**src/rtl/spi_pkg.sv**
```systemverilog
// Shared SPI link definitions used by both the responder and the master.
package spi_pkg;
    localparam int SPI_RX_W        = 32;
    localparam int SPI_TX_W        = 16;
    localparam int SPI_SYNC_STAGES = 2;

    typedef enum logic [1:0] {
        IDLE   = 2'd0,
        ACTIVE = 2'd1,
        DONE   = 2'd2
    } spi_state_e;
endpackage

```
**src/rtl/spi_sync_edge.sv**
```systemverilog
// Multi-flop synchronizer for one asynchronous input, plus a history flop for rise/fall detect.
module spi_sync_edge
    import spi_pkg::*;
#(
    parameter logic RST_VAL = 1'b0
) (
    input  logic clk,
    input  logic rst,
    input  logic d_i,
    output logic q_o,
    output logic rise_o,
    output logic fall_o
);
    logic [SPI_SYNC_STAGES-1:0] sync_q;
    logic                       hist_q;

    always_ff @(posedge clk or posedge rst) begin
        if (rst) begin
            sync_q <= {SPI_SYNC_STAGES{RST_VAL}};
            hist_q <= RST_VAL;
        end else begin
            sync_q <= {sync_q[SPI_SYNC_STAGES-2:0], d_i};
            hist_q <= sync_q[SPI_SYNC_STAGES-1];
        end
    end

    assign q_o    = sync_q[SPI_SYNC_STAGES-1];
    assign rise_o = q_o & ~hist_q;
    assign fall_o = ~q_o & hist_q;
endmodule

```
**src/rtl/spi_s.sv**
```systemverilog
// SPI mode-0 responder: oversamples the link in clk, assembles MSB-first write words
// and shifts a buffered word out on miso for read frames.
module spi_s
    import spi_pkg::*;
#(
    parameter int RX_W = SPI_RX_W,
    parameter int TX_W = SPI_TX_W
) (
    input  logic            clk,
    input  logic            rst,
    input  logic            sclk,
    input  logic            cs_n,
    input  logic            mosi,
    output logic            miso,
    output logic            miso_oe,
    input  logic [TX_W-1:0] tx_data,
    input  logic            tx_load,
    output logic            tx_ready,
    output logic [RX_W-1:0] rx_data,
    output logic            rx_valid,
    output logic            tx_done,
    output logic            frame_err
);
    localparam int CW = $clog2(RX_W + 2);

    logic sclk_sync, sclk_rise, sclk_fall;
    logic cs_sync, cs_rise, cs_fall;
    logic [SPI_SYNC_STAGES-1:0] mosi_q;
    logic mosi_sync;

    // cs_n chain resets high so the pad stays disabled while in reset.
    spi_sync_edge #(.RST_VAL(1'b0)) u_sclk (
        .clk(clk), .rst(rst), .d_i(sclk),
        .q_o(sclk_sync), .rise_o(sclk_rise), .fall_o(sclk_fall)
    );
    spi_sync_edge #(.RST_VAL(1'b1)) u_cs (
        .clk(clk), .rst(rst), .d_i(cs_n),
        .q_o(cs_sync), .rise_o(cs_rise), .fall_o(cs_fall)
    );

    always_ff @(posedge clk or posedge rst) begin
        if (rst) mosi_q <= '0;
        else     mosi_q <= {mosi_q[SPI_SYNC_STAGES-2:0], mosi};
    end
    assign mosi_sync = mosi_q[SPI_SYNC_STAGES-1];

    // A frame may only start after cs_n has been seen high post-reset; live_q marks
    // when the cs_n chain holds real samples rather than its reset value.
    logic [1:0] live_q;
    logic       armed_q;

    always_ff @(posedge clk or posedge rst) begin
        if (rst) begin
            live_q  <= '0;
            armed_q <= 1'b0;
        end else begin
            live_q  <= {live_q[0], 1'b1};
            armed_q <= armed_q | (live_q[1] & cs_sync);
        end
    end

    spi_state_e      state_q, state_d;
    logic [RX_W-1:0] rx_shift_q, rx_shift_d;
    logic [TX_W-1:0] tx_shift_q, tx_shift_d, tx_shift_n;
    logic [TX_W-1:0] txbuf_q, txbuf_d;
    logic [CW-1:0]   cnt_q, cnt_d;
    logic [RX_W-1:0] rx_data_q, rx_data_d;
    logic            tx_ready_q, tx_ready_d;
    logic            miso_q, miso_d;
    logic            rx_valid_q, rx_valid_d;
    logic            tx_done_q, tx_done_d;
    logic            frame_err_q, frame_err_d;

    assign tx_shift_n = tx_shift_q << 1;

    always_comb begin
        state_d     = state_q;
        rx_shift_d  = rx_shift_q;
        tx_shift_d  = tx_shift_q;
        txbuf_d     = txbuf_q;
        cnt_d       = cnt_q;
        rx_data_d   = rx_data_q;
        tx_ready_d  = tx_ready_q;
        miso_d      = 1'b0;
        rx_valid_d  = 1'b0;
        tx_done_d   = 1'b0;
        frame_err_d = 1'b0;

        unique case (state_q)
            IDLE: begin
                if (cs_fall && armed_q) begin
                    state_d    = ACTIVE;
                    tx_shift_d = tx_ready_q ? '0 : txbuf_q;
                    miso_d     = tx_ready_q ? 1'b0 : txbuf_q[TX_W-1];
                    tx_ready_d = 1'b1;
                    cnt_d      = '0;
                end
            end
            ACTIVE: begin
                miso_d = miso_q;
                if (cs_rise) begin
                    state_d = DONE;
                end else if (sclk_rise) begin
                    rx_shift_d = {rx_shift_q[RX_W-2:0], mosi_sync};
                    if (cnt_q != CW'(RX_W + 1)) cnt_d = cnt_q + CW'(1);
                end else if (sclk_fall) begin
                    tx_shift_d = tx_shift_n;
                    miso_d     = tx_shift_n[TX_W-1];
                end
            end
            DONE: begin
                state_d = IDLE;
                if (cnt_q == CW'(RX_W)) begin
                    rx_valid_d = 1'b1;
                    rx_data_d  = rx_shift_q;
                end else if (cnt_q == CW'(TX_W)) begin
                    tx_done_d = 1'b1;
                end else begin
                    frame_err_d = 1'b1;
                end
            end
            default: state_d = IDLE;
        endcase

        // Applied after the frame-start consume so a same-cycle load keeps new data pending.
        if (tx_load) begin
            txbuf_d    = tx_data;
            tx_ready_d = 1'b0;
        end
    end

    always_ff @(posedge clk or posedge rst) begin
        if (rst) begin
            state_q     <= IDLE;
            rx_shift_q  <= '0;
            tx_shift_q  <= '0;
            txbuf_q     <= '0;
            cnt_q       <= '0;
            rx_data_q   <= '0;
            tx_ready_q  <= 1'b1;
            miso_q      <= 1'b0;
            rx_valid_q  <= 1'b0;
            tx_done_q   <= 1'b0;
            frame_err_q <= 1'b0;
        end else begin
            state_q     <= state_d;
            rx_shift_q  <= rx_shift_d;
            tx_shift_q  <= tx_shift_d;
            txbuf_q     <= txbuf_d;
            cnt_q       <= cnt_d;
            rx_data_q   <= rx_data_d;
            tx_ready_q  <= tx_ready_d;
            miso_q      <= miso_d;
            rx_valid_q  <= rx_valid_d;
            tx_done_q   <= tx_done_d;
            frame_err_q <= frame_err_d;
        end
    end

    assign miso      = miso_q;
    assign miso_oe   = ~cs_sync;
    assign tx_ready  = tx_ready_q;
    assign rx_data   = rx_data_q;
    assign rx_valid  = rx_valid_q;
    assign tx_done   = tx_done_q;
    assign frame_err = frame_err_q;
endmodule

```
**config.mk**
```make
export PLATFORM = ihp-sg13g2
export DESIGN_NAME = spi_s
export DESIGN_NICKNAME = d
export VERILOG_FILES = /design/src/rtl/spi_pkg.sv /design/src/rtl/spi_sync_edge.sv /design/src/rtl/spi_s.sv
export SDC_FILE = /design/constraint.sdc
export NUM_CORES = 1
export LEC_CHECK = 0
export BUFFER_PORTS_ARGS = -buffer_cell sg13g2_buf_2
export CAP_MARGIN = 15
export CORE_MARGIN = 22
export CORE_UTILIZATION = 51
export DETAILED_ROUTE_END_ITERATION = 8
export PLACE_DENSITY = 0.77
export RECOVER_POWER = 50
export SYNTH_ARGS = -nofsm -noshare
export SYNTH_HDL_FRONTEND = slang
export SYNTH_SLANG_ARGS = --single-unit
export TNS_END_PERCENT = 50
```
**constraint.sdc**
```tcl
create_clock -name clk -period 2.2 [get_ports clk]
set_input_delay 0 -clock clk [delete_from_list [all_inputs] [get_ports clk]]
set_output_delay 0 -clock clk [all_outputs]
set_load 0.05 [all_outputs]
```
Word-level counts from Yosys, hierarchy flattened
Cells that the tools add are included.
{"block": "word_totals", "regBits": 119, "input_bits": 22, "output_inout_bits": 38, "elab_cells": 85}
{"block": "op_classes", "addsub": 1, "eq_ne": 12, "mux": 31, "bitwise_logic": 11, "reduce_logical": 12}
{"op": "2-to-1 mux 15 bit", "n": 5}
{"op": "one-hot mux 15 bit (2 select lines)", "n": 1}
{"op": "2-to-1 mux 6 bit", "n": 4}
{"op": "2-to-1 mux 1 bit", "n": 16}
{"op": "!= test 2 bit (second input constant)", "n": 7}
{"op": "one-hot mux 6 bit (2 select lines)", "n": 1}
{"op": "AND reduction 5 bit", "n": 2}
{"op": "adder 6 x 1 -> 6 bit (second input constant)", "n": 1}
{"op": "equality test 6 x 5 -> 1 bit (second input constant)", "n": 1}
{"op": "equality test 6 bit (second input constant)", "n": 1}
{"op": "!= test 6 bit (second input constant)", "n": 1}
{"op": "AND reduction 2 bit", "n": 3}
{"op": "AND reduction 3 bit", "n": 2}
{"op": "nonzero test 2 bit", "n": 3}
{"op": "AND 1 bit", "n": 5}
{"op": "inverter 1 bit", "n": 5}
{"op": "2-to-1 mux 2 bit", "n": 2}
{"op": "one-hot mux 2 bit (2 select lines)", "n": 1}
{"op": "equality test 2 x 1 -> 1 bit (second input constant)", "n": 1}
{"op": "equality test 2 bit (second input constant)", "n": 1}
{"op": "logical NOT 2 bit", "n": 1}
{"op": "one-hot mux 1 bit (2 select lines)", "n": 1}
{"op": "logical AND 1 bit", "n": 1}
{"op": "OR 1 bit", "n": 1}

Logic depth before layout (Yosys ltp)
Gate-level depths: netlist (run 1).
{"block": "logic_depth", "word_depth": 6, "ltp_mapped": 7, "depth_no_buf": 4}

Cells and area by module
Synthesis (run 1) repeated with hierarchy kept, for this count alone.
{"block": "hier_totals", "cells_unflattened": 347, "hier_area_um2": 8894.1}
{"module": "spi_s", "instances": 1, "cells_each": 333, "area_per_inst_um2": 8534.8, "seq_area_each_um2": 5535.7}
{"module": "spi_sync_edge at u_cs", "instances": 1, "cells_each": 8, "area_per_inst_um2": 188.7, "seq_area_each_um2": 147.0}
{"module": "spi_sync_edge at u_sclk", "instances": 1, "cells_each": 6, "area_per_inst_um2": 170.6, "seq_area_each_um2": 147.0}

Worst setup path before layout (run 1)
Ideal clock, no wire load.
{"block": "synth_timing", "path_kind": "reg2reg", "from": "reg u_cs.sync_q[1]", "to": "reg tx_shift_q[14]", "setup_time_ns": 0.122, "t_arrival_ns": 1.109, "required_ns": 2.078, "path_slack_ns": 0.970, "path_stages_with_launch": 7, "n_path_buf": 2, "synth_period_minus_slack_ns": 1.230, "cell_sequence": "dfrbpq_1 -> nand2b_2 -> a22oi_1 -> buf_4 -> a21oi_2 -> buf_8 -> mux2_1"}
{"block": "synth_via", "elab_chain_cells": 5, "elab_cells_between_ends": 7, "cone_classes": "eq/ne: 2; bitwise: 3; reduce/logical: 2"}
{"item": "start: declaration", "line": "spi_sync_edge.sv:14", "text": "logic [SPI_SYNC_STAGES-1:0] sync_q;"}
{"item": "start signal: assignment", "line": "spi_sync_edge.sv:19", "text": "sync_q <= {SPI_SYNC_STAGES{RST_VAL}};"}
{"item": "start signal: assignment", "line": "spi_sync_edge.sv:22", "text": "sync_q <= {sync_q[SPI_SYNC_STAGES-2:0], d_i};"}
{"item": "inverter 1 bit", "line": "spi_sync_edge.sv:29", "text": "assign fall_o = ~q_o & hist_q;"}
{"item": "AND 1 bit", "line": "spi_sync_edge.sv:29"}
{"item": "logical AND 1 bit", "line": "spi_s.sv:91", "text": "if (cs_fall && armed_q) begin"}
{"item": "!= test 2 bit (no line)"}
{"item": "AND reduction 5 bit (no line) (*)"}
{"item": "end signal: assignment", "line": "spi_s.sv:148", "text": "tx_shift_q <= tx_shift_d;"}
{"item": "end: declaration", "line": "spi_s.sv:64", "text": "logic [TX_W-1:0] tx_shift_q, tx_shift_d, tx_shift_n;"}
Every way passes the cells marked *; elsewhere a longest branch is shown, timed or not.
A chain may end at the register's enable or synchronous reset.

Final worst setup path (run 1)
{"block": "layout_timing", "from": "reg state_q[0]", "to": "reg tx_shift_q[9]"}
{"block": "layout_via", "elab_chain_cells": 3, "elab_cells_between_ends": 9, "cone_classes": "eq/ne: 5; mux: 1; reduce/logical: 3"}
{"item": "start: declaration", "line": "spi_s.sv:62", "text": "spi_state_e state_q, state_d;"}
{"item": "start signal: assignment", "line": "spi_s.sv:146", "text": "state_q <= state_d;"}
{"item": "equality test 2 x 1 -> 1 bit / logical NOT 2 bit (equally long branches)", "line": "spi_s.sv:89", "text": "unique case (state_q)"}
{"item": "!= test 2 bit (no line) / nonzero test 2 bit (equally long branches)"}
{"item": "AND reduction 5 bit (no line)"}
Parallel ways exist; a longest one is shown, timed or not.

==> results of run 1 <==
[power by group through the flow]
stage / Clock [mW] / Combinational, mW / Sequential (mW)
after floorplan: 0 / 0.326 / 3.33
after global placement: 0 / 0.388 / 3.34
after detailed placement: 0 / 0.408 / 3.34
after CTS: 1.75 / 0.434 / 3.32
after global routing: 1.86 / 0.471 / 3.33
final: 1.73 / 0.433 / 3.32
[metrics by stage]
step	setup slack, ns	cells	hold WS [ns]
3_3_place_gp	0.8591	428	0.09209
4_1_cts	0.7862	508	0.03090
2_1_floorplan	0.9486	348	0.03223
6_report	0.7766	508	0.04734
5_1_grt	0.7003	508	0.01130
3_5_place_dp	0.8004	428	0.09184
[worst max-delay path, cell delays in order (launching register included)]
cell and delay (ns):
dfrbpq_1 0.21, nor2b_2 0.17, a22oi_1 0.13, a21oi_2 0.11, buf_1 0.23, buf_1 0.24, mux2_2 0.22
[state kept, by name, indices dropped and copies added (netlist names)]
name and cells:
u_sclk.hist_q 1, u_cs.sync_q 2, txbuf_q 16, cnt_q 6
tx_done 1, u_cs.hist_q 1, mosi_q 2, u_sclk.sync_q 2
rx_shift_q 32, rx_valid 1, state_q 2, live_q 2
tx_shift_q 15, frame_err 1, miso 1, tx_ready 1
armed_q 1, rx_data 32
[routing by layer]
| layer | track usage, % | part of all wire (%) |
|---|---|---|
| Metal2 | 15.14 | 54 |
| Metal3 | 9.874 | 45 |
| Metal4 | 0 | 0.46 |
| Metal5 | 0 | 0 |
[what timing repair did]
| action | CTS | global route |
|---|---|---|
| hold buffers | 22 | 0 |
| hold endpoints to repair | 25 | 0 |
| resized for setup | 0 | 0 |
[area by class of cell]
type | instances | area, um2
clock buffers | 49 | 856.4
clock inverters | 9 | 48.99
fillers | 755 | 6227
inverters | 23 | 125.2
multi-input cells | 185 | 2587
flip-flops and latches | 119 | 5830
tie cells | 1 | 7.258
repair buffers | 122 | 1159
[cells by family after synthesis]
kind of cell / synth area share, %
buffers and inverters: 4.229
muxes: 19.49
and+or+nand+nor: 6.085
AOI/OAI and AO/OA: 3.835
DFF: 66.28
other: 0.08251
[worst max-delay path by stage]
stage / endpoint / cells after the start / startpoint / slack, ns
2_1_floorplan: armed_q / 1 / rst / 0.95
3_3_place_gp: rx_data[6] / 6 / cnt_q[3] / 0.86
3_5_place_dp: tx_shift_q[10] / 6 / state_q[0] / 0.80
4_1_cts: rx_data[4] / 6 / cnt_q[3] / 0.79
5_1_grt: rx_shift_q[20] / 6 / state_q[0] / 0.70
6_report: tx_shift_q[9] / 6 / state_q[0] / 0.78
[layout by cell type, fill, tap and decap left out, types with 6 or more instances in the layout]
master and n:
buf_1 59, buf_2 41, buf_4 33, buf_8 16
dfrbpq_1 119, dlygate4sd3_1 22, inv_1 32, mux2_1 89
nand2b_1 6, nand3_1 23, o21ai_1 22
==> results.toml, run 1 <==
[status]
status = "complete, but fails checks"
violations = "max-fanout violations"

[placement]
port_buffers = 59
hpwl_um = 9582
place_area_mm2 = 0.009388
gp_congestion = 0.5183

[critical_path]
end_kind = "flip-flop"
timing.rr.end = "tx_shift_q[9]"
startpoint_type = "flip-flop"
path_class = "flip-flop to flip-flop"
path_max_fanout = 8
rrSetupSlack_ns = 0.78
arrival_ns = 1.72
reg2reg_depth = 6
r2r_start = "state_q[0]"
required_ns = 2.49

[pwr]
p_leak_nw = 475.8
power.share.clock_pct = 31.5
vdd_drop_max_mv = 4.399
p_comb_share_pct = 7.9
switchingPower_mw = 0.9309
intPower_mw = 4.543
p_seq_share_pct = 60.6
p_total_mw = 5.474
power.share.switching_pct = 17.01
p_per_area_mw_per_mm2 = 515.7

[sta]
slew_violations = 0
skew_ns = 0.006392
setup_viol = 0
tns_ns = 0
rsz0062_at_grt = "false"
clock.fmax_mhz = 702.5
tightest_slew_ns = 0.2526
period_needed_ns = 1.423
slew_headroom_pct = 89.93
hold_viol_final = 0
drv_fanout = 1
fin_crit_sh_pct = 64.70

[grt]
grt_pass1_wl_um = 21480
overflow = 0
grt_max_degree = 17
first_global_vias = 3315
antenna_found_initial = 0
grt_use_total_pct = 6.104

[die]
fp.dieH_um = 175.3
pin_count = 60
nWellTaps = 0
rows = 34
die_x_um = 175.3
initial_core_util_pct = 52.23
die_area_mm2 = 0.03074
coreArea_mm2 = 0.01684

[yosys]
synth_seq_area_share_pct = 66.28
synth_area_leaders = "dfrbpq_1, mux2_1, nand3_1"
synth_ff_type = "dfrbpq_1"
synth.distinct_cells = 29
syn-mean-instance-area_um2 = 25.28
synth_top_area_share_pct = 66.28
syn_area_mm2 = 0.008796
yosys_warnings = 1
ys_ff_latch = 119
synth_most_common_cell = "dfrbpq_1"
synthCells = 348
syn_nets = 370
ys_top_cells_by_count = "dfrbpq_1, mux2_1, inv_1, nand3_1, o21ai_1"
yosys.area.top_type = "dfrbpq_1"

[cells_and_area]
num-nets-final = 523
antenna-diode-count = 0
layout-drive-gt1-share_pct = 19.69
area_delta_synth_final_pct = 20.67
fin_area_mm2 = 0.01061
fin_util_pct = 63.03

[clocking]
insertion_delay_ns = 0.41
htreeDepth = 5
clock_sinks = 119
clock_path_buffers = 3
cts_buffers = 49
postCtsSetupBuffers = 0
root_buffer = "buf_4"
tritoncts = "built"
clk_pin_slew_ns = 0.04

[drt]
wl_per_cell_um = 26.85
wirelength_um = 13640
metal4_length_um = 63
metal3_length_um = 6144
drc = 0
metal2_length_um = 7434
dr.pass1.iters = 4
via_per_inst = 5.937
drtIter0Drc = 101
vias = 3016
ant_nets = 0

[hold_path]
hold_path_end = "u_sclk.sync_q[0]"
hold_class = "input pin to flip-flop"
min_from = "sclk"
worstHoldPathCells = 2

[job]
maxCapViolCount = 0
(Power assumes the default switching activity.)
==> run 2, diff against run 1 <==
Settings changed: ABC_AREA set to 1.
Clock period 2.2 ns to 1.18 ns, I/O delays scaled along.
==> run 2 against run 1 <==
- the run still ends with max-fanout violations unresolved
- critical path depth increased by 2
- clock power is 85% higher
- die area shrank 0.17%
- global-route usage rose by 0.61 points
- highest routed layer is now Metal5
- flip-flop and latch count is the same
- count of clock-buffer cells in the layout unchanged
- utilization up 1.3 points
- final cell count increased by 25%
==> results.toml, run 2 <==
[status]
status = "complete, but fails checks"
violations = "max-fanout violations"

[cells_and_area]
num-nets-final = 648
fin_area_mm2 = 0.01083
layout-drive-gt1-share_pct = 21.17
final_cell_mix = "dfrbpq_1, nand2_1, o21ai_1"
fin_util_pct = 64.32
ff_latch_area_mm2 = 0.005830
multi_input_area_mm2 = 0.002351
area_delta_synth_final_pct = 23.42
antenna-diode-count = 0
final_common_cell = "dfrbpq_1"
nFillCells = 788

[critical_path]
slowest_stage = "dfrbpq_1"
path_class = "flip-flop to flip-flop"
end_kind = "flip-flop"
path_delay_family = "simple AND/OR/NAND/NOR gates"
cp_common_cell = "nand2_1"
worstPathBufferInverterCount = 2
path_max_fanout = 6
max_stage_delay_ns = 0.21
required_ns = 1.48
startpoint_type = "flip-flop"
arrival_ns = 1.39
crit_chain = "nor2_2 > nand2b_1 > nor3_1 > nand2_1 > buf_2 > buf_1 > nand2_1 > o21ai_1"

[grt]
antenna_found_initial = 0
overflow = 0
grt_use_total_pct = 6.719
grt_pass1_wl_um = 23900
first_global_vias = 3851
grt_max_degree = 17

[die]
die_area_mm2 = 0.03069
fp.dieH_um = 175.2
die_x_um = 175.2
rows = 34
initial_core_util_pct = 52.11
nWellTaps = 0
pin_count = 60
coreArea_mm2 = 0.01684

[drt]
metal2_length_um = 8215
wl_per_cell_um = 23.00
drc = 0
metal4_length_um = 164
drtIter0Drc = 184
dr.pass1.iters = 4
metal3_length_um = 6164
wirelength_um = 14560
vias = 3639
via_per_inst = 5.749
ant_nets = 0

[sta]
fin_crit_sh_pct = 92.77
setup_viol = 0
hold_viol_final = 0
period_needed_ns = 1.095
drv_fanout = 1
tightest_slew_ns = 0.2338
clock.fmax_mhz = 913.5
skew_ns = 0.005727
tns_ns = 0
slew_headroom_pct = 90.67
slew_violations = 0
holdWs_ns = 0.04574

[clocking]
tritoncts = "built"
clock_sinks = 119
clk_pin_slew_ns = 0.04
root_buffer = "buf_4"
htreeDepth = 5
clock_path_buffers = 3
insertion_delay_ns = 0.42
cts_buffers = 49

[placement]
place_area_mm2 = 0.009551
gp_congestion = 0.5221
port_buffers = 59
hpwl_um = 10390

[hold_path]
hold_class = "input pin to flip-flop"

[yosys]
synthCells = 448
yosys_warnings = 1
syn_area_mm2 = 0.008776
syn-mean-instance-area_um2 = 19.59
synth.distinct_cells = 28
ys_top_cells_by_count = "dfrbpq_1, nand2_1, o21ai_1"
synth_ff_type = "dfrbpq_1"
syn_nets = 470
synth_area_leaders = "dfrbpq_1, nand2_1, o21ai_1"
synth_top_area_share_pct = 66.43
ys_ff_latch = 119
yosys.area.top_type = "dfrbpq_1"
synth_most_common_cell = "dfrbpq_1"
synth_seq_area_share_pct = 66.43

[job]
maxCapViolCount = 0

[pwr]
p_per_area_mw_per_mm2 = 948.2
vdd_drop_max_mv = 15.55
p_leak_nw = 453.5
p_total_mw = 10.27
## run 2: cell count changes in the layout (fill, tap and decap cells not counted), sizes merged, moves of 12 or more
cell and change:
nand2 +103, mux2 -77, o21ai +55, buf +28, inv +23, nand3 -16
a22oi +12
## run 2: area by class of cell
class	instances	area share (%)
Tie cell	1	0.06700
Timing Repair Buffer	150	13.67
Clock inverter	9	0.4523
Inverter	46	2.379
Multi-Input combinational cell	259	21.71
Clock buffer	49	7.906
Sequential cell	119	53.82
## run 2: per-layer routing
layer / up-vias / share of wire (%) / track usage, %
Metal5: - / 0.096 / 0
Metal4: 3 / 1.1 / 0
Metal3: 43 / 42 / 10.14
Metal1: 1928 / - / -
Metal2: 1665 / 56 / 17.62
## run 2: kinds of logic (layout without fill, tap and decap cells)
group           Yosys count  in the layout  share of synthesized area, %
simple gates            144            144                         12.65
flops                   119            119                         66.43
compound gates           98             98                         10.58
buf+inv                  69            254                         6.740
mux                      17             17                         3.515
other cells               1              1                       0.08270
## run 2: worst reg2reg max path, stage by stage, from the launching register on
cell,delay [ns]
dfrbpq_1,0.21
nor2_2,0.09
nand2b_1,0.07
nor3_1,0.12
nand2_1,0.12
buf_2,0.13
buf_1,0.13
nand2_1,0.06
o21ai_1,0.05
## run 2: path summary, 6_finish.rpt
kind                       startpoint             end  slack (ns)  cells after the start
setup / recovery             cnt_q[2]      rx_data[0]        0.09                      8
hold / removal                   mosi       mosi_q[0]        0.05                      2
setup reg to reg             cnt_q[2]      rx_data[0]        0.09                      8
hold reg to reg             live_q[0]       live_q[1]        0.19                      0
max in group asynchronous         rst  rx_shift_q[20]        0.39                      5
min in group asynchronous         rst     rx_data[31]        0.27                      3
## run 2: what timing repair did
| item | in CTS | in global routing |
|---|---|---|
| setup buffers | 0 | 2 |
| hold buffers | 22 | 0 |
| endpoints found under the setup margin | 0 | 35 |
| endpoints found under the hold margin | 32 | 0 |
| resized for setup | 0 | 7 |
## run 2: power by group
group / switching, mW / internal [mW] / total [mW]
clock network: 1.17 / 2.03 / 3.20
registers: 0.164 / 6.00 / 6.17
logic: 0.528 / 0.373 / 0.901
## run 2: through the flow
stage	instances	worst slack, ns
final	633	0.08537
after CTS	631	0.01557
after detailed placement	551	0.03333
after global routing	633	-0.002329
after floorplan	448	0.03514
after global placement	551	0.06161
==> run 3, diff against run 2 <==
Settings changed: CORE_UTILIZATION 51 to 45, PLACE_DENSITY 0.77 to 0.69.
==> run 3 against run 2 <==
- clock power grew 73%
- non-clock buffer count fell by 6
- via count shrank 3.0%
- the flow still finishes with violations (max-fanout violations)
- clock skew is 0.00087 ns lower
- critical endpoint is now tx_shift_q[13]
==> results.toml, run 3 (synthesis gave the netlist of run 2 again) <==
[status]
status = "complete, but fails checks"
violations = "max-fanout violations"

[clocking]
root_buffer = "buf_8"
clock_sinks = 119
clk_pin_slew_ns = 0.03
clock_path_buffers = 3
htreeDepth = 5
tritoncts = "built"
insertion_delay_ns = 0.36
postCtsSetupBuffers = 0
cts_buffers = 49

[cells_and_area]
num-nets-final = 642
final_cell_mix = "dfrbpq_1, nand2_1, o21ai_1"
layout-drive-gt1-share_pct = 19.46
area_delta_synth_final_pct = 29.83
antenna-diode-count = 0
fin_area_mm2 = 0.01139
final_common_cell = "dfrbpq_1"

[drt]
wirelength_um = 14810
dr.pass1.iters = 4
drc = 0
ant_nets = 0
wl_per_cell_um = 23.63
drtIter0Drc = 110
via_per_inst = 5.628
vias = 3529

[grt]
grt.busiest_layer = "Metal2"
overflow = 0
grt_max_degree = 17
grt_use_metal4_pct = 0
grt_util_metal2_pct = 15.10
grt_pass1_wl_um = 23820
grt_use_total_pct = 6.087
grt_util_metal3_pct = 9.846
first_global_vias = 3784
antenna_found_initial = 0

[placement]
hpwl_um = 10340
gp_congestion = 0.5055
port_buffers = 59
place_area_mm2 = 0.009513

[critical_path]
startpoint = "state_q[0]"
end_kind = "flip-flop"
timing.rr.end = "tx_shift_q[13]"
required_ns = 1.39
path_max_fanout = 7
reg2reg_depth = 7
rrSetupSlack_ns = 0.07
startpoint_type = "flip-flop"
endpoint = "tx_shift_q[13]"
path_class = "flip-flop to flip-flop"
r2r_start = "state_q[0]"
arrival_ns = 1.32

[die]
rows = 36
pin_count = 60
die_area_mm2 = 0.03373
die_x_um = 183.7
nWellTaps = 0
fp.dieH_um = 183.7
coreArea_mm2 = 0.01894
initial_core_util_pct = 46.33

[sta]
setup_viol = 0
drv_fanout = 1
slew_headroom_pct = 90.05
tns_ns = 0
skew_ns = 0.004855
fin_crit_sh_pct = 93.66
tightest_slew_ns = 0.2495
clock.fmax_mhz = 904.8
hold_viol_final = 0
rsz0062_at_grt = "false"
slew_violations = 0
period_needed_ns = 1.105

[pwr]
p_leak_nw = 562.5
vdd_drop_max_mv = 15.11
p_per_area_mw_per_mm2 = 1108

[job]
maxCapViolCount = 0

[hold_path]
hold_class = "input pin to flip-flop"
worstHoldPathCells = 3
-- run 3: cell types whose count changed in the layout (fill, tap and decap cells not counted) --
cell and delta:
buf_16 +16, buf_2 -10, buf_1 +7, buf_4 -35, dlygate4sd3_1 -1, buf_8 +17
-- run 3: worst max-delay path, cell delays in order (launching register included) --
cell      delay, ns
dfrbpq_1       0.20
nand2_2        0.09
inv_1          0.15
o21ai_1        0.11
nand2_2        0.09
buf_1          0.15
nand2_1        0.10
o21ai_1        0.07
-- run 3: cell type report --
class | count | area (um2)
timing repair buffer | 144 | 1395
clock buffer | 49 | 1504
fill | 948 | 7548
inverter | 46 | 257.6
multi-input combinational | 259 | 2351
tie | 1 | 7.258
clock inverter | 9 | 48.99
sequential | 119 | 5830
-- run 3: how the worst min path moves through the flow --
stage / from / to / slack (ns)
global placement: mosi / mosi_q[0] / 0.09
floorplan: mosi / mosi_q[0] / 0.03
detailed placement: sclk / u_sclk.sync_q[0] / 0.09
global route: tx_load / tx_ready / 0.05
CTS: rst / rx_shift_q[5] / 0.002
finish: tx_load / tx_ready / 0.05
-- run 3: metal layers --
metal   share of wire, %  up-vias  wire [um]
Metal1                 -     1919          -
Metal2                55     1575       8152
Metal3                44       35       6473
Metal4               1.3        0        187
Metal5                 0        -          0
-- run 3: where the power goes --
group | total [mW] | switching, mW | internal [mW]
clock network | 5.55 | 1.53 | 4.03
logic | 0.894 | 0.543 | 0.351
registers | 6.18 | 0.157 | 6.02
total | 12.6 | 2.23 | 10.4
-- run 3: repair_timing --
action / CTS / global route
setup endpoints to repair: 0 / 21
resized for setup: 0 / 3
hold buffers: 20 / 1
endpoints found under the hold margin: 19 / 1
-- run 3: stage by stage --
step | power (mW) | util [%] | hold WS, ns | setup WS [ns] | std cells
global route | 13.02 | 60.15 | 0.05124 | 0.02003 | 627
floorplan | 6.868 | - | 0.03223 | 0.03514 | 448
finish | 12.63 | 60.15 | 0.05349 | 0.07478 | 627
detailed placement | 7.044 | 50.22 | 0.09402 | 0.03892 | 548
CTS | 12.69 | 60.14 | 0.001599 | 0.05050 | 626
global placement | 7.005 | 50.22 | 0.09234 | 0.1090 | 548
